## src/rtl/gps_clk_pkg.sv

```systemverilog
// Shared clocking definitions for the GPS-disciplined second generator and time-of-day logic.
// Latency: n/a (types and constants only).
// Backpressure: n/a.
package gps_clk_pkg;

  // Lock qualification states; encodings are visible to software and other blocks.
  typedef enum logic [1:0] {
    ST_UNLOCKED = 2'd0,
    ST_ACQUIRE  = 2'd1,
    ST_LOCKED   = 2'd2,
    ST_HOLDOVER = 2'd3
  } pps_state_e;

  // Production defaults: 50 MHz core clock, +/-1000 cycle (20 ppm) acceptance window.
  localparam int DEF_WIDTH    = 28;
  localparam int DEF_DIV      = 50_000_000;
  localparam int DEF_TOL      = 1000;
  localparam int DEF_LOCK_CNT = 3;

endpackage

```

## src/rtl/gps_pps_divider_pps_sync.sv

```systemverilog
// PPS front end: two-flop synchroniser followed by a rising-edge detector.
// Latency: rise asserts 2-3 clk cycles after the pps pin goes high; rise itself is combinational off flops.
// Backpressure: none; every synchronised rising edge yields exactly one rise cycle.
//
// Ports: clk (system clock), reset (sync, active low), pps (raw async 1PPS), rise (one-cycle edge pulse).
module pps_sync (
  input  logic clk,
  input  logic reset,
  input  logic pps,
  output logic rise
);

  logic meta_q, meta_d;
  logic sync_q, sync_d;
  logic edge_q, edge_d;

  always_comb begin
    meta_d = pps;
    sync_d = meta_q;
    edge_d = sync_q;
  end

  always_ff @(posedge clk) begin
    if (!reset) begin
      meta_q <= 1'b0;
      sync_q <= 1'b0;
      edge_q <= 1'b0;
    end else begin
      meta_q <= meta_d;
      sync_q <= sync_d;
      edge_q <= edge_d;
    end
  end

  assign rise = sync_q & ~edge_q;

endmodule

```

## src/rtl/gps_pps_divider.sv

```systemverilog
// GPS-disciplined phase counter: free-runs modulo DIV, emits a one-cycle tick per second and
// realigns the phase to qualified 1PPS edges under a lock/holdover state machine.
// Latency: all outputs registered, 1 cycle after the synchronised rise; no backpressure (outputs are pulses/levels).
//
// Ports: clk, reset (sync active low), pps (raw GPS pulse), en (gates q advance only),
//        q (phase 0..DIV-1), tick (second pulse), locked, holdover (state flags),
//        last_period (cycles between last two PPS rises), period_valid (pulse on last_period update).
module gps_pps_divider
  import gps_clk_pkg::*;
#(
  parameter int WIDTH    = DEF_WIDTH,
  parameter int DIV      = DEF_DIV,
  parameter int TOL      = DEF_TOL,
  parameter int LOCK_CNT = DEF_LOCK_CNT
) (
  input  logic             clk,
  input  logic             reset,
  input  logic             pps,
  input  logic             en,
  output logic [WIDTH-1:0] q,
  output logic             tick,
  output logic             locked,
  output logic             holdover,
  output logic [WIDTH-1:0] last_period,
  output logic             period_valid
);

  localparam int GW = (LOCK_CNT < 1) ? 1 : $clog2(LOCK_CNT + 1);

  localparam logic [WIDTH-1:0] WIN_LO    = WIDTH'(DIV - TOL);
  localparam logic [WIDTH-1:0] WIN_HI    = WIDTH'(DIV + TOL);
  localparam logic [WIDTH-1:0] Q_LAST    = WIDTH'(DIV - 1);
  localparam logic [WIDTH-1:0] Q_TOL     = WIDTH'(TOL);
  localparam logic [GW-1:0]    GOOD_LOCK = GW'(LOCK_CNT);

  logic rise;

  pps_sync u_pps_sync (
    .clk   (clk),
    .reset (reset),
    .pps   (pps),
    .rise  (rise)
  );

  pps_state_e       state_q, state_d;
  logic [GW-1:0]    good_cnt_q, good_cnt_d;
  logic [WIDTH-1:0] pcnt_q, pcnt_d;
  logic [WIDTH-1:0] q_q, q_d;
  logic             tick_q, tick_d;
  logic [WIDTH-1:0] lp_q, lp_d;
  logic             pv_q, pv_d;

  logic [WIDTH-1:0] pcnt_inc;
  logic [GW-1:0]    good_cnt_inc;
  logic             in_win;
  logic             good_rise;
  logic             bad_rise;
  logic             timeout;
  logic             realign;

  // Interval measurement. pcnt_inc is the length of the interval that ends this cycle;
  // it saturates so a lost GPS never wraps into a false "good" period.
  always_comb begin
    pcnt_inc  = (pcnt_q == '1) ? pcnt_q : pcnt_q + WIDTH'(1);
    in_win    = (pcnt_inc >= WIN_LO) && (pcnt_inc <= WIN_HI);
    good_rise = rise & in_win;
    bad_rise  = rise & ~in_win;
    // A rise landing exactly on the window edge is still a rise, not a timeout.
    timeout   = ~rise && (pcnt_inc == WIN_HI);

    pcnt_d = rise ? '0 : pcnt_inc;
    lp_d   = rise ? pcnt_inc : lp_q;
    pv_d   = rise;
  end

  // Lock qualification FSM.
  always_comb begin
    state_d      = state_q;
    good_cnt_d   = good_cnt_q;
    realign      = 1'b0;
    good_cnt_inc = good_cnt_q + GW'(1);

    case (state_q)
      ST_UNLOCKED: begin
        if (rise) begin
          state_d    = ST_ACQUIRE;
          good_cnt_d = '0;
          realign    = 1'b1;
        end
      end
      ST_ACQUIRE: begin
        if (rise) begin
          realign = 1'b1;
          if (good_rise) begin
            good_cnt_d = good_cnt_inc;
            if (good_cnt_inc >= GOOD_LOCK) begin
              state_d = ST_LOCKED;
            end
          end else begin
            good_cnt_d = '0;
          end
        end else if (timeout) begin
          state_d = ST_UNLOCKED;
        end
      end
      ST_LOCKED: begin
        // Once locked, a single out-of-window pulse is distrusted: drop back to
        // qualification but keep the current phase.
        if (good_rise) begin
          realign = 1'b1;
        end else if (bad_rise) begin
          state_d    = ST_ACQUIRE;
          good_cnt_d = '0;
        end else if (timeout) begin
          state_d = ST_HOLDOVER;
        end
      end
      ST_HOLDOVER: begin
        if (rise) begin
          state_d    = ST_ACQUIRE;
          good_cnt_d = '0;
          realign    = 1'b1;
        end
      end
      default: begin
        state_d    = ST_UNLOCKED;
        good_cnt_d = '0;
      end
    endcase
  end

  // Phase counter. A realign overrides the natural count; its tick is withheld when
  // q is still near zero, since that second's tick has already gone out.
  always_comb begin
    q_d    = q_q;
    tick_d = 1'b0;
    if (en) begin
      if (q_q == Q_LAST) begin
        q_d    = '0;
        tick_d = 1'b1;
      end else begin
        q_d = q_q + WIDTH'(1);
      end
    end
    if (realign) begin
      q_d    = '0;
      tick_d = (q_q >= Q_TOL);
    end
  end

  always_ff @(posedge clk) begin
    if (!reset) begin
      state_q    <= ST_UNLOCKED;
      good_cnt_q <= '0;
      pcnt_q     <= '0;
      q_q        <= '0;
      tick_q     <= 1'b0;
      lp_q       <= '0;
      pv_q       <= 1'b0;
    end else begin
      state_q    <= state_d;
      good_cnt_q <= good_cnt_d;
      pcnt_q     <= pcnt_d;
      q_q        <= q_d;
      tick_q     <= tick_d;
      lp_q       <= lp_d;
      pv_q       <= pv_d;
    end
  end

  assign q            = q_q;
  assign tick         = tick_q;
  assign locked       = (state_q == ST_LOCKED);
  assign holdover     = (state_q == ST_HOLDOVER);
  assign last_period  = lp_q;
  assign period_valid = pv_q;

endmodule

```

## config.mk

```make
export PLATFORM = ihp-sg13g2
export DESIGN_NAME = gps_pps_divider
export DESIGN_NICKNAME = d
export VERILOG_FILES = /design/src/rtl/gps_clk_pkg.sv /design/src/rtl/gps_pps_divider_pps_sync.sv /design/src/rtl/gps_pps_divider.sv
export SDC_FILE = /design/constraint.sdc
export NUM_CORES = 1
export LEC_CHECK = 0
export BUFFER_PORTS_ARGS = -buffer_cell sg13g2_buf_2
export CELL_PAD_IN_SITES_DETAIL_PLACEMENT = 0
export CELL_PAD_IN_SITES_GLOBAL_PLACEMENT = 1
export CORE_MARGIN = 24
export CORE_UTILIZATION = 45
export CTS_BUF_LIST = sg13g2_buf_8
export DETAILED_ROUTE_END_ITERATION = 7
export PLACE_DENSITY = 0.85
export SKIP_LAST_GASP = 1
export SYNTH_ARGS = -nofsm -noshare
export SYNTH_HDL_FRONTEND = slang
export SYNTH_SLANG_ARGS = --single-unit
```

## constraint.sdc

```tcl
create_clock -name clk -period 2.6 [get_ports clk]
set_input_delay 0.26 -clock clk [delete_from_list [all_inputs] [get_ports clk]]
set_output_delay 0.26 -clock clk [all_outputs]
set_load 0.1 [all_outputs]
```

## ihp-sg13g2_excerpts/config.mk

```make
# Excerpt of ihp-sg13g2/config.mk
# A value set with ?= is a default, which the design's own settings replace.
export DONT_USE_CELLS += \
sg13g2_lgcp_1 \
sg13g2_sighold \
sg13g2_slgcp_1 \
sg13g2_dfrbp_2
export CORE_MARGIN ?= 17.5
export PLACE_DENSITY ?= 0.65
export MIN_ROUTING_LAYER    ?= Metal2
export MAX_ROUTING_LAYER    ?= Metal5
```

## ihp-sg13g2_excerpts/tech.lef

```lef
# Excerpt of ihp-sg13g2/lef/sg13g2_tech.lef
LAYER Metal2
  TYPE ROUTING ;
  DIRECTION VERTICAL ;
  PITCH 0.48 ;
  WIDTH 0.20 ;
END Metal2
LAYER Metal3
  TYPE ROUTING ;
  DIRECTION HORIZONTAL ;
  PITCH 0.42 ;
  WIDTH 0.20 ;
END Metal3
LAYER Metal4
  TYPE ROUTING ;
  DIRECTION VERTICAL ;
  PITCH 0.48 ;
  WIDTH 0.20 ;
END Metal4
LAYER Metal5
  TYPE ROUTING ;
  DIRECTION HORIZONTAL ;
  PITCH 0.42 ;
  WIDTH 0.20 ;
END Metal5
# Excerpt of ihp-sg13g2/lef/sg13g2_stdcell.lef
SITE CoreSite
  CLASS CORE ;
  SIZE 0.48 BY 3.78 ;
END CoreSite
```

## ihp-sg13g2_excerpts/setRC.tcl

```tcl
# Excerpt of ihp-sg13g2/setRC.tcl
# kohm/um and pF/um, for estimates until the routed wires are extracted.
set_layer_rc -layer Metal2 -resistance 2.53519E-03 -capacitance 1.69121E-04
set_layer_rc -layer Metal3 -resistance 1.54329E-03 -capacitance 1.82832E-04
set_layer_rc -layer Metal4 -resistance 6.31424E-04 -capacitance 1.66454E-04
set_layer_rc -layer Metal5 -resistance 6.84051E-04 -capacitance 8.57431E-05
set_wire_rc -signal -resistance 2.07259E-03 -capacitance 1.73072E-04
set_wire_rc -clock -resistance 2.48603E-03 -capacitance 1.44812E-04
```

## ihp-sg13g2_excerpts/cells.lib

```liberty
/* An excerpt, not the whole library; the values are those that the flow read. Cells: for some kinds
   of gate, the type with the most total area after synthesis of run 1. Some cells of the worst
   setup path after synthesis of run 1 are included. Some of that path's arcs have their delay
   table, in full. Further tables are examples, with their first few index points only. Other cells,
   attributes and tables are omitted. */
/* ihp-sg13g2/lib/sg13g2_stdcell_typ_1p20V_25C.lib */
library (sg13g2_stdcell_typ_1p20V_25C) {
  delay_model : table_lookup;
  capacitive_load_unit (1,pf);
  leakage_power_unit : "1pW";
  time_unit : "1ns";
  voltage_unit : "1V";
  input_threshold_pct_fall : 50;
  input_threshold_pct_rise : 50;
  nom_temperature : 25;
  nom_voltage : 1.2;
  output_threshold_pct_fall : 50;
  output_threshold_pct_rise : 50;
  slew_lower_threshold_pct_fall : 20;
  slew_lower_threshold_pct_rise : 20;
  slew_upper_threshold_pct_fall : 80;
  slew_upper_threshold_pct_rise : 80;
  operating_conditions (sg13g2_stdcell_typ_1p20V_25C) {
    process : 1;
    temperature : 25;
    voltage : 1.2;
  }
  power_lut_template (POWER_7x7ds1) {
    variable_1 : input_transition_time;
    variable_2 : total_output_net_capacitance;
  }
  lu_table_template (TIMING_DELAY_7x7ds1) {
    variable_1 : input_net_transition;
    variable_2 : total_output_net_capacitance;
  }
  power_lut_template (passive_POWER_7x1ds1) {
    variable_1 : input_transition_time;
  }
  cell (sg13g2_and4_1) {
    area : 14.5152;
    pin (X) {
      direction : "output";
      function : "(A*B*C*D)";
      timing () {
        related_pin : "C";
        timing_sense : positive_unate;
        timing_type : combinational;
        cell_rise (TIMING_DELAY_7x7ds1) {
          index_1 ("0.0186, 0.0966, 0.174, 0.3294, 0.6408, 1.263, 2.5074");
          index_2 ("0.001, 0.0234, 0.039, 0.0648, 0.108, 0.18, 0.3");
          values ( \
            "0.135677, 0.218892, 0.264012, 0.336482, 0.456441, 0.65585, 0.988265", \
            "0.163985, 0.247489, 0.292928, 0.36531, 0.48539, 0.684994, 1.01794", \
            "0.185561, 0.270213, 0.315775, 0.388469, 0.508559, 0.708161, 1.04128", \
            "0.219531, 0.307341, 0.353256, 0.42628, 0.546785, 0.74646, 1.07889", \
            "0.270197, 0.363509, 0.410133, 0.483019, 0.603446, 0.803371, 1.13614", \
            "0.337828, 0.445484, 0.495133, 0.56716, 0.688023, 0.887675, 1.21953", \
            "0.431613, 0.562597, 0.6174, 0.694354, 0.817206, 1.01706, 1.35046" \
          );
        }
      }
    }
    pin (A) {
      direction : "input";
      capacitance : 0.00236977;
      rise_capacitance : 0.0023564;
      fall_capacitance : 0.00238314;
    }
    pin (B) {
      direction : "input";
      capacitance : 0.00249579;
      rise_capacitance : 0.00253026;
      fall_capacitance : 0.00246131;
    }
    pin (C) {
      direction : "input";
      capacitance : 0.00249119;
      rise_capacitance : 0.00253497;
      fall_capacitance : 0.00244741;
    }
    pin (D) {
      direction : "input";
      capacitance : 0.00249915;
      rise_capacitance : 0.00255237;
      fall_capacitance : 0.00244592;
    }
  }
  cell (sg13g2_dfrbpq_1) {
    area : 48.9888;
    cell_leakage_power : 510.516;
    pin (Q) {
      direction : "output";
      function : "IQ";
    }
    pin (CLK) {
      direction : "input";
      capacitance : 0.00276968;
      rise_capacitance : 0.00296935;
      fall_capacitance : 0.00253673;
      internal_power () {
        rise_power (passive_POWER_7x1ds1) {
          index_1 ("0.0186, 0.0966, 0.174");
          values ( \
            "0.0110468, 0.0106605, 0.0106869" \
          );
        }
      }
    }
    pin (D) {
      direction : "input";
      capacitance : 0.00141962;
      rise_capacitance : 0.00140953;
      fall_capacitance : 0.00142972;
    }
    pin (RESET_B) {
      direction : "input";
      capacitance : 0.00508666;
      rise_capacitance : 0.00509659;
      fall_capacitance : 0.00507838;
    }
    ff (IQ,IQN) {
      clear : "RESET_B'";
      clocked_on : "CLK";
      next_state : "D";
    }
  }
  cell (sg13g2_nand2_1) {
    area : 7.2576;
    cell_leakage_power : 81.2456;
    pin (Y) {
      direction : "output";
      function : "!(A*B)";
    }
    pin (A) {
      direction : "input";
      capacitance : 0.00288593;
      rise_capacitance : 0.00292764;
      fall_capacitance : 0.00284422;
    }
    pin (B) {
      direction : "input";
      capacitance : 0.00297812;
      rise_capacitance : 0.00309603;
      fall_capacitance : 0.0028602;
    }
  }
  cell (sg13g2_nand4_1) {
    area : 10.8864;
    pin (Y) {
      direction : "output";
      function : "!(A*B*C*D)";
      timing () {
        related_pin : "D";
        timing_sense : negative_unate;
        timing_type : combinational;
        cell_fall (TIMING_DELAY_7x7ds1) {
          index_1 ("0.0186, 0.0966, 0.174, 0.3294, 0.6408, 1.263, 2.5074");
          index_2 ("0.001, 0.0234, 0.039, 0.0648, 0.108, 0.18, 0.3");
          values ( \
            "0.0829563, 0.26089, 0.383439, 0.585524, 0.924268, 1.4886, 2.429", \
            "0.108794, 0.289985, 0.412895, 0.615797, 0.954387, 1.51909, 2.45905", \
            "0.1265, 0.313436, 0.436884, 0.639755, 0.978807, 1.54337, 2.48389", \
            "0.15249, 0.354015, 0.480567, 0.684932, 1.02435, 1.58912, 2.53059", \
            "0.187634, 0.422377, 0.557601, 0.77073, 1.11463, 1.68012, 2.62139", \
            "0.228723, 0.531543, 0.685669, 0.918641, 1.28188, 1.86062, 2.80524", \
            "0.284925, 0.693449, 0.885356, 1.15815, 1.56272, 2.18255, 3.1595" \
          );
        }
      }
    }
    pin (A) {
      direction : "input";
      capacitance : 0.00287103;
      rise_capacitance : 0.00290247;
      fall_capacitance : 0.00283958;
    }
    pin (B) {
      direction : "input";
      capacitance : 0.00301034;
      rise_capacitance : 0.00310698;
      fall_capacitance : 0.00291369;
    }
    pin (C) {
      direction : "input";
      capacitance : 0.00302907;
      rise_capacitance : 0.00313842;
      fall_capacitance : 0.00291972;
    }
    pin (D) {
      direction : "input";
      capacitance : 0.00299934;
      rise_capacitance : 0.00312127;
      fall_capacitance : 0.00287742;
    }
  }
  cell (sg13g2_nor3_1) {
    area : 9.072;
    pin (Y) {
      direction : "output";
      function : "!(A+B+C)";
      timing () {
        related_pin : "C";
        timing_sense : negative_unate;
        timing_type : combinational;
        cell_rise (TIMING_DELAY_7x7ds1) {
          index_1 ("0.0186, 0.0966, 0.174, 0.3294, 0.6408, 1.263, 2.5074");
          index_2 ("0.001, 0.0234, 0.039, 0.0648, 0.108, 0.18, 0.3");
          values ( \
            "0.05497, 0.255903, 0.392517, 0.618077, 0.995398, 1.62475, 2.67217", \
            "0.079928, 0.28532, 0.42247, 0.648649, 1.02742, 1.6559, 2.70405", \
            "0.0963977, 0.315647, 0.452484, 0.678887, 1.0568, 1.68655, 2.73439", \
            "0.11943, 0.375461, 0.516709, 0.74326, 1.12112, 1.75048, 2.79877", \
            "0.152682, 0.473243, 0.633798, 0.873176, 1.25466, 1.88333, 2.93113", \
            "0.200094, 0.611651, 0.809913, 1.09075, 1.50509, 2.14683, 3.19143", \
            "0.268871, 0.802406, 1.05985, 1.41127, 1.91209, 2.6306, 3.7215" \
          );
        }
      }
    }
    pin (A) {
      direction : "input";
      capacitance : 0.00301098;
      rise_capacitance : 0.00297013;
      fall_capacitance : 0.00305182;
    }
    pin (B) {
      direction : "input";
      capacitance : 0.00302226;
      rise_capacitance : 0.00301265;
      fall_capacitance : 0.00303188;
    }
    pin (C) {
      direction : "input";
      capacitance : 0.00289876;
      rise_capacitance : 0.00297618;
      fall_capacitance : 0.00282134;
    }
  }
  cell (sg13g2_o21ai_1) {
    area : 9.072;
    cell_leakage_power : 126.64;
    pin (Y) {
      direction : "output";
      function : "!((A1+A2)*B1)";
    }
    pin (A1) {
      direction : "input";
      capacitance : 0.00337155;
      rise_capacitance : 0.00346418;
      fall_capacitance : 0.00327892;
    }
    pin (A2) {
      direction : "input";
      capacitance : 0.0033406;
      rise_capacitance : 0.00352754;
      fall_capacitance : 0.00315366;
    }
    pin (B1) {
      direction : "input";
      capacitance : 0.00320963;
      rise_capacitance : 0.00329962;
      fall_capacitance : 0.00311964;
    }
  }
  cell (sg13g2_xor2_1) {
    area : 14.5152;
    cell_leakage_power : 184.817;
    pin (X) {
      direction : "output";
      function : "(A^B)";
      internal_power () {
        related_pin : "B";
        rise_power (POWER_7x7ds1) {
          index_1 ("0.0186, 0.0966");
          index_2 ("0.001, 0.0234");
          values ( \
            "0.00742155, 0.00698425", \
            "0.00669373, 0.00663575" \
          );
        }
      }
    }
    pin (A) {
      direction : "input";
      capacitance : 0.00574527;
      rise_capacitance : 0.00581365;
      fall_capacitance : 0.00567688;
    }
    pin (B) {
      direction : "input";
      capacitance : 0.00513561;
      rise_capacitance : 0.00521677;
      fall_capacitance : 0.00505445;
    }
  }
}
```

; Word level (Yosys, flattened, before mapping)
; Cells that the tools add are included.
[word_totals]
latch_bits = 0
ff_bits = 93
output_inout_bits = 60
rom_bits = 0
mem_bits_rw = 0
mem_count = 0
[op_classes]
n_mux = 23
multipliers = 0
bitwise_logic = 7
n_lt_le_gt_ge = 4
n_reduce_logical = 9
n_div = 0
n_addsub = 3
shift = 0
eq_ne = 14
[ops]
columns = op, count
row1 = "adder 28 x 1 -> 28 bit, second input constant", 2
row2 = "equality test 28 x 26 -> 1 bit, second input constant", 2
row3 = 2-to-1 mux 28 bit, 2
row4 = "equality test 28 bit, second input constant", 1
row5 = "greater-or-equal comparator 28 x 10 -> 1 bit, second input constant", 1
row6 = "greater-or-equal comparator 28 x 26 -> 1 bit, second input constant", 1
row7 = "less-or-equal comparator 28 x 26 -> 1 bit, second input constant", 1
row8 = 2-to-1 mux 2 bit, 13
row9 = case mux 2 bit (3 select lines), 2
row10 = "!= test 3 bit, second input constant", 3
row11 = AND reduction 6 bit, 1
row12 = OR reduction 2 bit, 3
row13 = 2-to-1 mux 1 bit, 5
row14 = "equality test 2 bit, second input constant", 2
row15 = "!= test 2 x 1 -> 1 bit, second input constant", 2
row16 = "!= test 2 bit, second input constant", 2
row17 = NOT 1 bit, 4
row18 = AND reduction 4 bit, 1
row19 = bitwise AND 1 bit, 3
row20 = "!= test 3 x 1 -> 1 bit, second input constant", 1
row21 = OR reduction 3 bit, 1
row22 = "adder 2 x 1 -> 2 bit, second input constant", 1
row23 = "equality test 2 x 1 -> 1 bit, second input constant", 1
row24 = "greater-or-equal comparator 2 bit, second input constant", 1
row25 = 3 further kinds, 4

; Longest topological paths before layout
; Gate-level depths: netlist of run 1.
[logic_depth]
ltp_word = 9
depth_mapped = 13
depth_no_buf = 8

; Cells and area by module
; A second synthesis of run 1 with hierarchy kept.
[hier_totals]
cells_unflattened = 545
hier_area_um2 = 9035.5
[modules_own_cells]
columns = module, area_each_um2, cells_per_inst, n_inst
row1 = gps_pps_divider, 8841.3, 537, 1
row2 = pps_sync, 194.1, 8, 1

; Worst setup path after synthesis of run 1
; OpenSTA, ideal clock, no wires.
[synth_path]
path_kind = reg-to-reg
start = reg q_q[0] (netlist: q[0])
end = reg q_q[27] (netlist: q[27])
required_ns = 2.468
setup_slack_ns = 0.462
stages_incl_launch_ff = 12
arrival_time_ns = 2.006
n_path_buf = 3
synth_period_minus_slack_ns = 2.138
cell_sequence = dfrbpq_1 and4_1 and3_1 buf_1 and4_1 buf_1 and2_1 buf_1 nor2b_1 nand4_1 xor2_1 nor3_1
[synth_between]
elab_chain_len = 2
[synth_lines]
columns = item, line
row1 = from (decl), gps_pps_divider.sv:48  ; logic [WIDTH-1:0] q_q, q_d;
row2 = from (signal assigned), gps_pps_divider.sv:164  ; q_q <= q_d;
row3 = adder 28 x 1 -> 28 bit or equality test 28 x 26 -> 1 bit (tied branches), "gps_pps_divider.sv:142, gps_pps_divider.sv:138"
row4 = 2-to-1 mux 28 bit (*), gps_pps_divider.sv:138  ; if (q_q == Q_LAST) begin
; Every way passes the cells marked *; elsewhere a longest branch is shown, timed or not.
; A chain may end at the register's enable or synchronous reset.

; Final worst setup path of run 1
[layout_path]
start = reg pcnt_q[6]
end = reg tick_q (netlist: tick)
[layout_between]
elab_chain_len = 8
[layout_lines]
columns = item, line
row1 = from (decl), gps_pps_divider.sv:47  ; logic [WIDTH-1:0] pcnt_q, pcnt_d;
row2 = from (signal assigned), gps_pps_divider.sv:163  ; pcnt_q <= pcnt_d;
row3 = adder 28 x 1 -> 28 bit or equality test 28 bit (tied branches), gps_pps_divider.sv:64  ; pcnt_inc = (pcnt_q == '1) ? pcnt_q : pcnt_q + WIDTH'(1);
row4 = 2-to-1 mux 28 bit (*), gps_pps_divider.sv:64
row5 = greater-or-equal comparator 28 x 26 -> 1 bit or less-or-equal comparator 28 x 26 -> 1 bit (tied branches), gps_pps_divider.sv:65  ; in_win = (pcnt_inc >= WIN_LO) && (pcnt_inc <= WIN_HI);
row6 = logical AND 1 bit (*), gps_pps_divider.sv:65
row7 = bitwise AND 1 bit (*), gps_pps_divider.sv:66  ; good_rise = rise & in_win;
row8 = 2-to-1 mux 1 bit (*), gps_pps_divider.sv:109  ; if (good_rise) begin
row9 = case mux 1 bit (2 select lines) (*), gps_pps_divider.sv:83  ; case (state_q)
row10 = 2-to-1 mux 1 bit (*), gps_pps_divider.sv:145  ; if (realign) begin
row11 = to (signal assigned), gps_pps_divider.sv:165  ; tick_q <= tick_d;
row12 = to (decl), gps_pps_divider.sv:49  ; logic tick_q, tick_d;
; Marks and branches as above.

; The excerpt's cells in the synthesized netlist of run 1
[synth_cell_usage]
columns = cell_type, count, area_um2
row1 = dfrbpq_1, 93, 4556.0
row2 = xor2_1, 24, 348.4
row3 = o21ai_1, 38, 344.7
row4 = nand2_1, 47, 341.1
row5 = nor3_1, 33, 299.4
row6 = nand4_1, 20, 217.7
row7 = and4_1, 7, 101.6
row8 = other types (26), 254, 2532.8
row9 = total, 516, 8741.6

; Cell delays on the worst setup path before layout of run 1
; OpenSTA, ideal clock, no wires.
[synth_path_start]
path_kind = reg-to-reg
launch_clk_at_ns = 0.0000
[synth_arcs]
columns = cell_type, pins, edges, input_slew_ns, fanout, load_pF, cell_delay_ns, out_arrival_ns
row1 = dfrbpq_1, CLK to Q, rise to rise, 0.0000, 5, 0.1138, 0.4634, 0.4634
row2 = and4_1, B to X, rise to rise, 0.4658, 3, 0.0108, 0.2802, 0.7436
row3 = and3_1, C to X, rise to rise, 0.0771, 1, 0.0023, 0.1291, 0.8727
row4 = buf_1, A to X, rise to rise, 0.0436, 6, 0.0201, 0.1164, 0.9891
row5 = and4_1, C to X, rise to rise, 0.0907, 1, 0.0023, 0.1667, 1.1558
row6 = buf_1, A to X, rise to rise, 0.0486, 6, 0.0196, 0.1172, 1.2730
row7 = and2_1, B to X, rise to rise, 0.0889, 1, 0.0023, 0.1027, 1.3757
row8 = buf_1, A to X, rise to rise, 0.0253, 4, 0.0136, 0.0895, 1.4652
row9 = nor2b_1, B_N to Y, rise to rise, 0.0649, 4, 0.0144, 0.1706, 1.6358
row10 = nand4_1, D to Y, rise to fall, 0.1504, 1, 0.0050, 0.1546, 1.7904
row11 = xor2_1, B to X, fall to fall, 0.1597, 1, 0.0028, 0.1347, 1.9251
row12 = nor3_1, C to Y, fall to rise, 0.0888, 1, 0.0014, 0.0812, 2.0063
[synth_path_end]
arrival_time_ns = 2.0063
required_ns = 2.4682
setup_slack_ns = 0.4619

==> out/metrics.yaml, run 1 <==
place:
  dpl.hpwl_um: 12800
  finalWeightedCongestion: 0.508
  io_buffers: 63
  post-place-cells: 656
drt:
  viasPerCell: 5.81
  drt_iter0_markers: 183
  dr.pass1.iters: 4
  totalWireLength_um: 16200
  drc: 0
  ant_nets: 0
  vias: 3937
  wl_per_cell_um: 23.9
floorplan:
  dieArea_um2: 35100
  die_x_um: 187
  io_pins: 64
  rows: 36
  nWellTaps: 0
  die_y_um: 187
  core_um2: 18900
  initial_utilization: 0.461
timing:
  slew_viol_final: 0
  finClkSkew_ns: 0.0128
  finalCriticalPeriod_ns: 2.37
  rsz0062_at_grt: "no"
  fmax_mhz: 422
  holdWs_ns: 0.180
  hold_violations: 0
  period_share: 0.912
  setup_viol: 0
  final.setup.tns_ns: 0
  slew_headroom: 0.859
  drv_fanout: 1
  worst_slew_pin_slew_ns: 0.355
clock_network:
  path_clk_slew_ns: 0.03
  cts_buffer_depth: 2
  cts_root_buf: "buf_8"
  cts-htree-levels: 4
  numCtsBuffers: 17
  cts_hold_buf: 0
  clk_latency_ns: 0.24
  cts_sinks: 93
  cts_tree: "done"
power:
  p_per_area_nw_per_um2: 280
  ir_drop_mv: 4.30
  leakagePower_nw: 585
global_route:
  busiest_layer: "Metal2"
  grt.overflow.total: 0
  grt_first_pass_wirelength_um: 26100
  grt.total_usage: 0.0629
  grt_pass1_vias: 4143
  grt_use_metal3: 0.104
  groute.layer.metal4.usage: 0
  grt_max_degree: 17
  antenna_found_initial: 0
  metal2_usage: 0.153
synth:
  yosysWarnings: 1
  avgSynthCellArea_um2: 16.9
  synth_top_area_share: 0.521
  yosysSeqAreaShare: 0.521
  yosysUniqueCellTypes: 33
  ys_ff_latch: 93
  syn_inst: 516
  synth_area_leaders: "dfrbpq_1 52%, xor2_1 4.0%, o21ai_1 3.9%"
  ys.flop_type: "dfrbpq_1"
  yosys.area.top_type: "dfrbpq_1"
  syn_area_um2: 8740
outcome:
  violations: "max-fanout violations"
  outcome: "finished, violations left"
critical_path:
  path_max_fanout: 7
  startpoint_type: "register"
  worst_ep_arrival_time_ns: 2.48
  critPathSlowestCell: "nor4_1"
  crit_chain: "and4_1, nand4_1, nor4_1, mux2_2, or4_1, and2_1, a221oi_1, buf_2, buf_1, mux2_1"
  crit_path_end_kind: "register"
  required_ns: 2.71
  criticalPathCategory: "register to register"
  r2r_slack_ns: 0.23
  critPathMaxStageDelay_ns: 0.30
cells_and_area:
  drive_gt1_frac: 0.134
  nFillCells: 1083
  areaGrowthSynthToFinish_pct: 17.0
  diodes: 0
  stdcell_count: 678
  final_cell_mix: "93 x dfrbpq_1, 93 x tiehi, 67 x buf_2"
  fin_nets: 681
flow_run:
  maxCapViolations: 0
min_path:
  hp-class: "input pin to register"
-- cell families (layout without fill, tap and decap cells) --
family,count (synthesis),in the layout,synth area share
buf+inv,55,125,0.0523
compound gates,84,84,0.0963
mux,4,4,0.00851
other cells,1,93,0.000830
xor+xnor,44,44,0.0731
simple gates,235,235,0.248
flops,93,93,0.521
-- power breakdown --
part	total, mW	switching, mW	internal, mW
sequential	1.95	0.00596	1.95
clock	0.828	0.349	0.479
combinational	0.0782	0.0621	0.0161
total	2.86	0.417	2.44
-- worst max-delay path, delay by kind of cell (launching register included) --
kind,cells,cell delay (ns)
and+or+nand+nor,5,1.18
buffers and inverters,2,0.24
DFF,1,0.24
AOI/OAI and AO/OA,1,0.16
muxes,2,0.43
-- flip-flops by register name (all words and copies together) (netlist names) --
name and count:
u_pps_sync.edge_q 1, period_valid 1, q 28, good_cnt_q 2, tick 1, state_q 2, u_pps_sync.meta_q 1, pcnt_q 28
last_period 28, u_pps_sync.edge_d 1
-- layer usage --
layer / wire [um] / up-vias
Metal4: 309 / 0
Metal5: 0 / -
Metal1: - / 2089
Metal2: 8370 / 1789
Metal3: 7530 / 59
-- stage by stage --
stage	worst slack [ns]	cell area, um^2	total power [mW]	utilization
after floorplan	0.462	9410	2.03	-
after global placement	0.241	9800	2.05	0.517
after detailed placement	0.0533	9800	2.05	0.517
after CTS	0.0342	10200	2.89	0.539
after global routing	0.0440	10200	2.95	0.540
final	0.228	10200	2.86	0.540
-- timing repair --
item | CTS | global route
setup buffers | 0 | 2
resized for setup | 0 | 0
endpoints found under the setup margin | 0 | 29
-- cells in the mapped netlist (2+ instances only) --
| cell | instances |
|---|---|
| dfrbpq_1 | 93 |
| nand2_1 | 47 |
| nor2_1 | 40 |
| o21ai_1 | 38 |
| nor3_1 | 33 |
| buf_1 | 26 |
| a21oi_1 | 25 |
| nand3_1 | 25 |
| xor2_1 | 24 |
| nand4_1 | 20 |
| xnor2_1 | 20 |
| and2_1 | 15 |
| inv_1 | 13 |
| nor4_1 | 12 |
| a21o_1 | 11 |
| nand2b_1 | 10 |
| buf_2 | 8 |
| and3_1 | 7 |
| and4_1 | 7 |
| buf_4 | 7 |
| nor2b_1 | 6 |
| a221oi_1 | 5 |
| a22oi_1 | 4 |
| or2_1 | 4 |
| mux2_1 | 3 |
| nor4_2 | 3 |
| nand3b_1 | 2 |
| nor3_2 | 2 |
| or4_1 | 2 |
-- path summary, 6_finish.rpt --
path / from / depth (start not counted) / to
min: pps / 2 / u_pps_sync.meta_q
min reg2reg: u_pps_sync.meta_q / 1 / u_pps_sync.edge_d
max: pcnt_q[6] / 10 / tick
max reg2reg: pcnt_q[6] / 10 / tick
-- cell type report --
type / instances / area (um^2) / share of cell area
Inverter: 13 / 70.8 / 0.00692
Clock inverter: 3 / 16.3 / 0.00160
Sequential cell: 93 / 4560 / 0.445
Timing Repair Buffer: 92 / 789 / 0.0772
Clock buffer: 17 / 401 / 0.0392
Multi-Input combinational cell: 367 / 3720 / 0.364
Tie cell: 93 / 675 / 0.0660
(Power assumes the default switching activity.)
==> run 2: changes to the inputs <==
- CORE_UTILIZATION: 45 -> 48
- PLACE_DENSITY: 0.85 -> 0.9
==> out/metrics.yaml, run 2 (synthesis results as in run 1) <==
timing:
  finClkSkew_ns: 0.00662  # -0.00621 ns
  holdWs_ns: 0.191  # +0.0111 ns
  drv_fanout: 1  # unchanged
  setup_viol: 0  # unchanged
  timing.final.ws_setup_ns: 0.309  # +0.0812 ns
  finalCriticalPeriod_ns: 2.29  # -0.0812 ns
  worst_slew_pin_slew_ns: 0.385  # +0.0307 ns
  slew_viol_final: 0  # unchanged
  slew_headroom: 0.846  # -0.0122
  hold_violations: 0  # unchanged
  final.setup.tns_ns: 0  # unchanged
  fmax_mhz: 437  # +3.5%
  period_share: 0.881  # -0.0312
  rsz0062_at_grt: "no"
clock_network:
  clk_latency_ns: 0.23  # about the same
  cts_buffer_depth: 2  # unchanged
  numCtsBuffers: 17  # unchanged
  cts_hold_buf: 0  # unchanged
  cts_sinks: 93  # unchanged
  cts-htree-levels: 4  # unchanged
  cts_root_buf: "buf_8"
  path_clk_slew_ns: 0.03  # about the same
  cts_tree: "done"
power:
  clock_power_share: 0.291  # about the same
  p_total_mw: 2.87  # +0.15%
  switching_share: 0.147  # +0.00118
  power.sequential.fraction: 0.682  # about the same
  power.share.combinational: 0.027  # about the same
  p_per_area_nw_per_um2: 280  # +0.13%
  p_int_mw: 2.44  # about the same
  leakagePower_nw: 521  # -11%
  p_switching_mw: 0.421  # +0.96%
  ir_drop_mv: 3.34  # -22%
cells_and_area:
  drive_gt1_frac: 0.130  # -0.00462
  nFillCells: 975  # -10%
  final_cell_mix: "93 x dfrbpq_1, 93 x tiehi, 64 x buf_2"
  fin_nets: 682  # +0.15%
  final_area_um2: 10200  # about the same
  fin_util: 0.573  # +0.0333
  stdcell_count: 679  # +0.15%
  diodes: 0  # unchanged
  areaGrowthSynthToFinish_pct: 17.0  # about the same
outcome:
  violations: "max-fanout violations"
  outcome: "finished, violations left"
critical_path:
  critPathLaunch: "pcnt_q[6]"
  worst_ep_arrival_time_ns: 2.39  # -0.09 ns
  cp-endpoint: "q[24]"
  ff2ff_path_depth: 10  # unchanged
  regToRegStartpoint: "pcnt_q[6]"
  r2r_slack_ns: 0.31  # +0.08 ns
  r2r-end: "q[24]"
  criticalPathCategory: "register to register"
  crit_path_end_kind: "register"
  required_ns: 2.70  # about the same
  startpoint_type: "register"
  path_max_fanout: 8  # +1
drt:
  dr.pass1.iters: 4  # unchanged
  wl_per_cell_um: 23.5  # -1.8%
  viasPerCell: 5.78  # -0.48%
  drc: 0  # unchanged
  drt_iter0_markers: 173  # -5.5%
  ant_nets: 0  # unchanged
  totalWireLength_um: 15900  # -1.6%
  vias: 3924  # -0.33%
place:
  placed_area_um2: 9800  # about the same
  io_buffers: 63  # unchanged
  finalWeightedCongestion: 0.514  # +1.3%
  post-place-cells: 657  # +0.15%
  dp_slack_ns: 0.196  # +0.143 ns
  dpl.hpwl_um: 12600  # -1.4%
floorplan:
  core_um2: 17800  # -5.8%
  die_y_um: 183  # -2.4%
  die_x_um: 183  # -2.4%
  dieArea_um2: 33500  # -4.7%
  io_pins: 64  # unchanged
  rows: 35  # -2.8%
  nWellTaps: 0  # unchanged
  initial_utilization: 0.490  # +0.0284
global_route:
  grt_first_pass_wirelength_um: 25900  # -1.0%
  grt_max_degree: 17  # unchanged
  grt.overflow.total: 0  # unchanged
  antenna_found_initial: 0  # unchanged
  grt_pass1_vias: 4101  # -1.0%
  grt.total_usage: 0.0656  # +0.00278
min_path:
  worstHoldStart: "pps"
  hp-class: "input pin to register"
flow_run:
  maxCapViolations: 0  # unchanged
## run 2: changes by cell type in the layout (fill, tap and decap cells not counted)
cell,before,now
buf_1,25,29
buf_2,67,64
## run 2: metal layers
metal	global-route usage	wire, um
Metal5	0	0
Metal2	0.165	8600
Metal3	0.104	7030
Metal4	0	312
## run 2: critical path, stage by stage (launching register included)
cell,delay (ns)
dfrbpq_1,0.23
and4_1,0.25
nand4_1,0.20
nor4_1,0.28
mux2_2,0.28
or4_1,0.30
and2_1,0.11
a221oi_1,0.14
buf_2,0.14
buf_1,0.17
nor3_1,0.08
## run 2: how the worst min path moves through the flow
stage                                   end  cells past startpoint
after floorplan           u_pps_sync.edge_d                      1
after global placement    u_pps_sync.edge_d                      1
after detailed placement  u_pps_sync.edge_d                      1
after CTS                 u_pps_sync.meta_q                      2
after global routing      u_pps_sync.meta_q                      2
final                     u_pps_sync.meta_q                      2
## run 2: cell type report
class,instances,area [um^2],share of cell area
multi-input cells,367,3720,0.364
repair buffers,93,791,0.0773
clock buffers,17,401,0.0392
clock inverters,3,16.3,0.00160
flip-flops and latches,93,4560,0.445
inverters,13,70.8,0.00692
tie cells,93,675,0.0660
## run 2: power groups by stage
stage               Clock (mW)  Combinational (mW)  Sequential, mW
finish                   0.832              0.0786            1.95
floorplan                    0              0.0447            1.99
CTS                      0.857              0.0763            1.95
global placement             0              0.0751            1.97
global route             0.907              0.0883            1.95
detailed placement           0              0.0760            1.97
## run 2: timing repair
action                                 CTS  global route
gates resized for setup                  0             0
setup endpoints to repair                0            24
setup buffers                            0             2
endpoints found under the hold margin    0             0
==> run 3: changes to the inputs <==
- PLACE_DENSITY: 0.9 -> unset
- PLACE_DENSITY_LB_ADDON: unset -> 0.15
==> out/metrics.yaml, run 3 (synthesis results as in run 1) <==
floorplan:
  dieArea_um2: 33500  # unchanged
  core_um2: 17800  # unchanged
  rows: 35  # unchanged
  io_pins: 64  # unchanged
  die_x_um: 183  # unchanged
  initial_utilization: 0.490  # unchanged
  nWellTaps: 0  # unchanged
  die_y_um: 183  # unchanged
timing:
  final.setup.tns_ns: 0  # unchanged
  fmax_mhz: 421  # -3.6%
  setup_viol: 0  # unchanged
  hold_violations: 0  # unchanged
  finalCriticalPeriod_ns: 2.38  # +0.0855 ns
  period_share: 0.914  # +0.0329
  rsz0062_at_grt: "no"
  finClkSkew_ns: 0.00783  # +0.00121 ns
  slew_viol_final: 0  # unchanged
  drv_fanout: 1  # unchanged
  worst_slew_pin_slew_ns: 0.433  # +0.0477 ns
  slew_headroom: 0.827  # -0.0190
outcome:
  outcome: "finished, violations left"
  violations: "max-fanout violations"
clock_network:
  post_cts_resized: 0  # unchanged
  clk_latency_ns: 0.23  # about the same
  cts-htree-levels: 4  # unchanged
  cts_hold_buf: 0  # unchanged
  post-cts-setup-buffers: 0  # unchanged
  numCtsBuffers: 17  # unchanged
  cts_buffer_depth: 2  # unchanged
  path_clk_slew_ns: 0.03  # about the same
  cts_sinks: 93  # unchanged
  cts_root_buf: "buf_8"
  cts_tree: "done"
cells_and_area:
  areaGrowthSynthToFinish_pct: 16.9
  fin_util: 0.572  # -0.000915
  stdcell_count: 677  # -0.29%
  fin_nets: 680  # -0.29%
  diodes: 0  # unchanged
  drive_gt1_frac: 0.129  # -0.00109
  final_cell_mix: "93 x dfrbpq_1, 93 x tiehi, 63 x buf_2"
critical_path:
  r2r_slack_ns: 0.22  # -0.09 ns
  criticalPathCategory: "register to register"
  worst_ep_arrival_time_ns: 2.48  # +0.09 ns
  crit_path_end_kind: "register"
  path_max_fanout: 8  # unchanged
  startpoint_type: "register"
  ff2ff_path_depth: 10  # unchanged
  required_ns: 2.71  # about the same
global_route:
  grt_pass1_vias: 4046  # -1.3%
  grt_max_degree: 17  # unchanged
  antenna_found_initial: 0  # unchanged
  grt.overflow.total: 0  # unchanged
  grt.total_usage: 0.0663  # +0.000704
  grt_first_pass_wirelength_um: 25900  # +0.33%
place:
  finalWeightedCongestion: 0.493  # -4.1%
  io_buffers: 63  # unchanged
  post-place-cells: 657  # unchanged
  dpl.hpwl_um: 12700  # +0.84%
drt:
  drt_iter0_markers: 154  # -11%
  dr.pass1.iters: 4  # unchanged
  totalWireLength_um: 16100  # +1.0%
  wl_per_cell_um: 23.8  # +1.3%
  viasPerCell: 5.66  # -2.1%
  drc: 0  # unchanged
  ant_nets: 0  # unchanged
  vias: 3831  # -2.4%
power:
  p_per_area_nw_per_um2: 281  # +0.48%
  ir_drop_mv: 4.68  # +40%
  leakagePower_nw: 521  # about the same
  p_total_mw: 2.87  # +0.32%
min_path:
  min_delay_path_depth: 2  # unchanged
  hp-class: "input pin to register"
flow_run:
  maxCapViolations: 0  # unchanged
==> run 3: area by class of cell <==
type | count | area (um^2)
multi-input combinational | 367 | 3720
clock buffer | 17 | 401
clock inverter | 3 | 16.3
inverter | 13 | 70.8
sequential | 93 | 4560
fill | 993 | 7630
timing repair buffer | 91 | 775
tie | 93 | 675
==> run 3: through the flow <==
step / instance area [um^2] / hold WS (ns) / setup WS [ns]
4_1_cts: 10200 / 0.172 / 0.249
6_report: 10200 / 0.184 / 0.224
3_5_place_dp: 9800 / 0.254 / 0.253
3_3_place_gp: 9800 / 0.252 / 0.333
5_1_grt: 10200 / 0.154 / 0.0324
2_1_floorplan: 9410 / 0.249 / 0.462
==> run 3: power by group <==
group | internal [mW] | switching [mW]
Sequential | 1.95 | 0.00586
Clock | 0.480 | 0.363
Combinational | 0.0157 | 0.0618
==> run 3: worst max-delay path, cell delays in order (launching register included) <==
cell	delay (ns)
dfrbpq_1	0.24
and4_1	0.26
nand4_1	0.22
nor4_1	0.27
mux2_2	0.27
or4_1	0.30
and2_1	0.11
a221oi_1	0.13
buf_1	0.19
buf_1	0.20
nor3_1	0.08
==> run 3: metal layers <==
layer / share of wire / global-route usage / up-vias / wire [um]
Metal2: 0.52 / 0.157 / 1710 / 8370
Metal4: 0.011 / 0 / 0 / 170
Metal1: - / - / 2081 / -
Metal3: 0.47 / 0.113 / 40 / 7570
Metal5: 0 / 0 / - / 0
==> run 3: worst paths after layout <==
path	from	endpoint
worst min-delay path	pps	u_pps_sync.meta_q
worst max register to register	pcnt_q[6]	q[25]
worst max-delay path	pcnt_q[6]	q[25]
worst min register to register	u_pps_sync.meta_q	u_pps_sync.edge_d
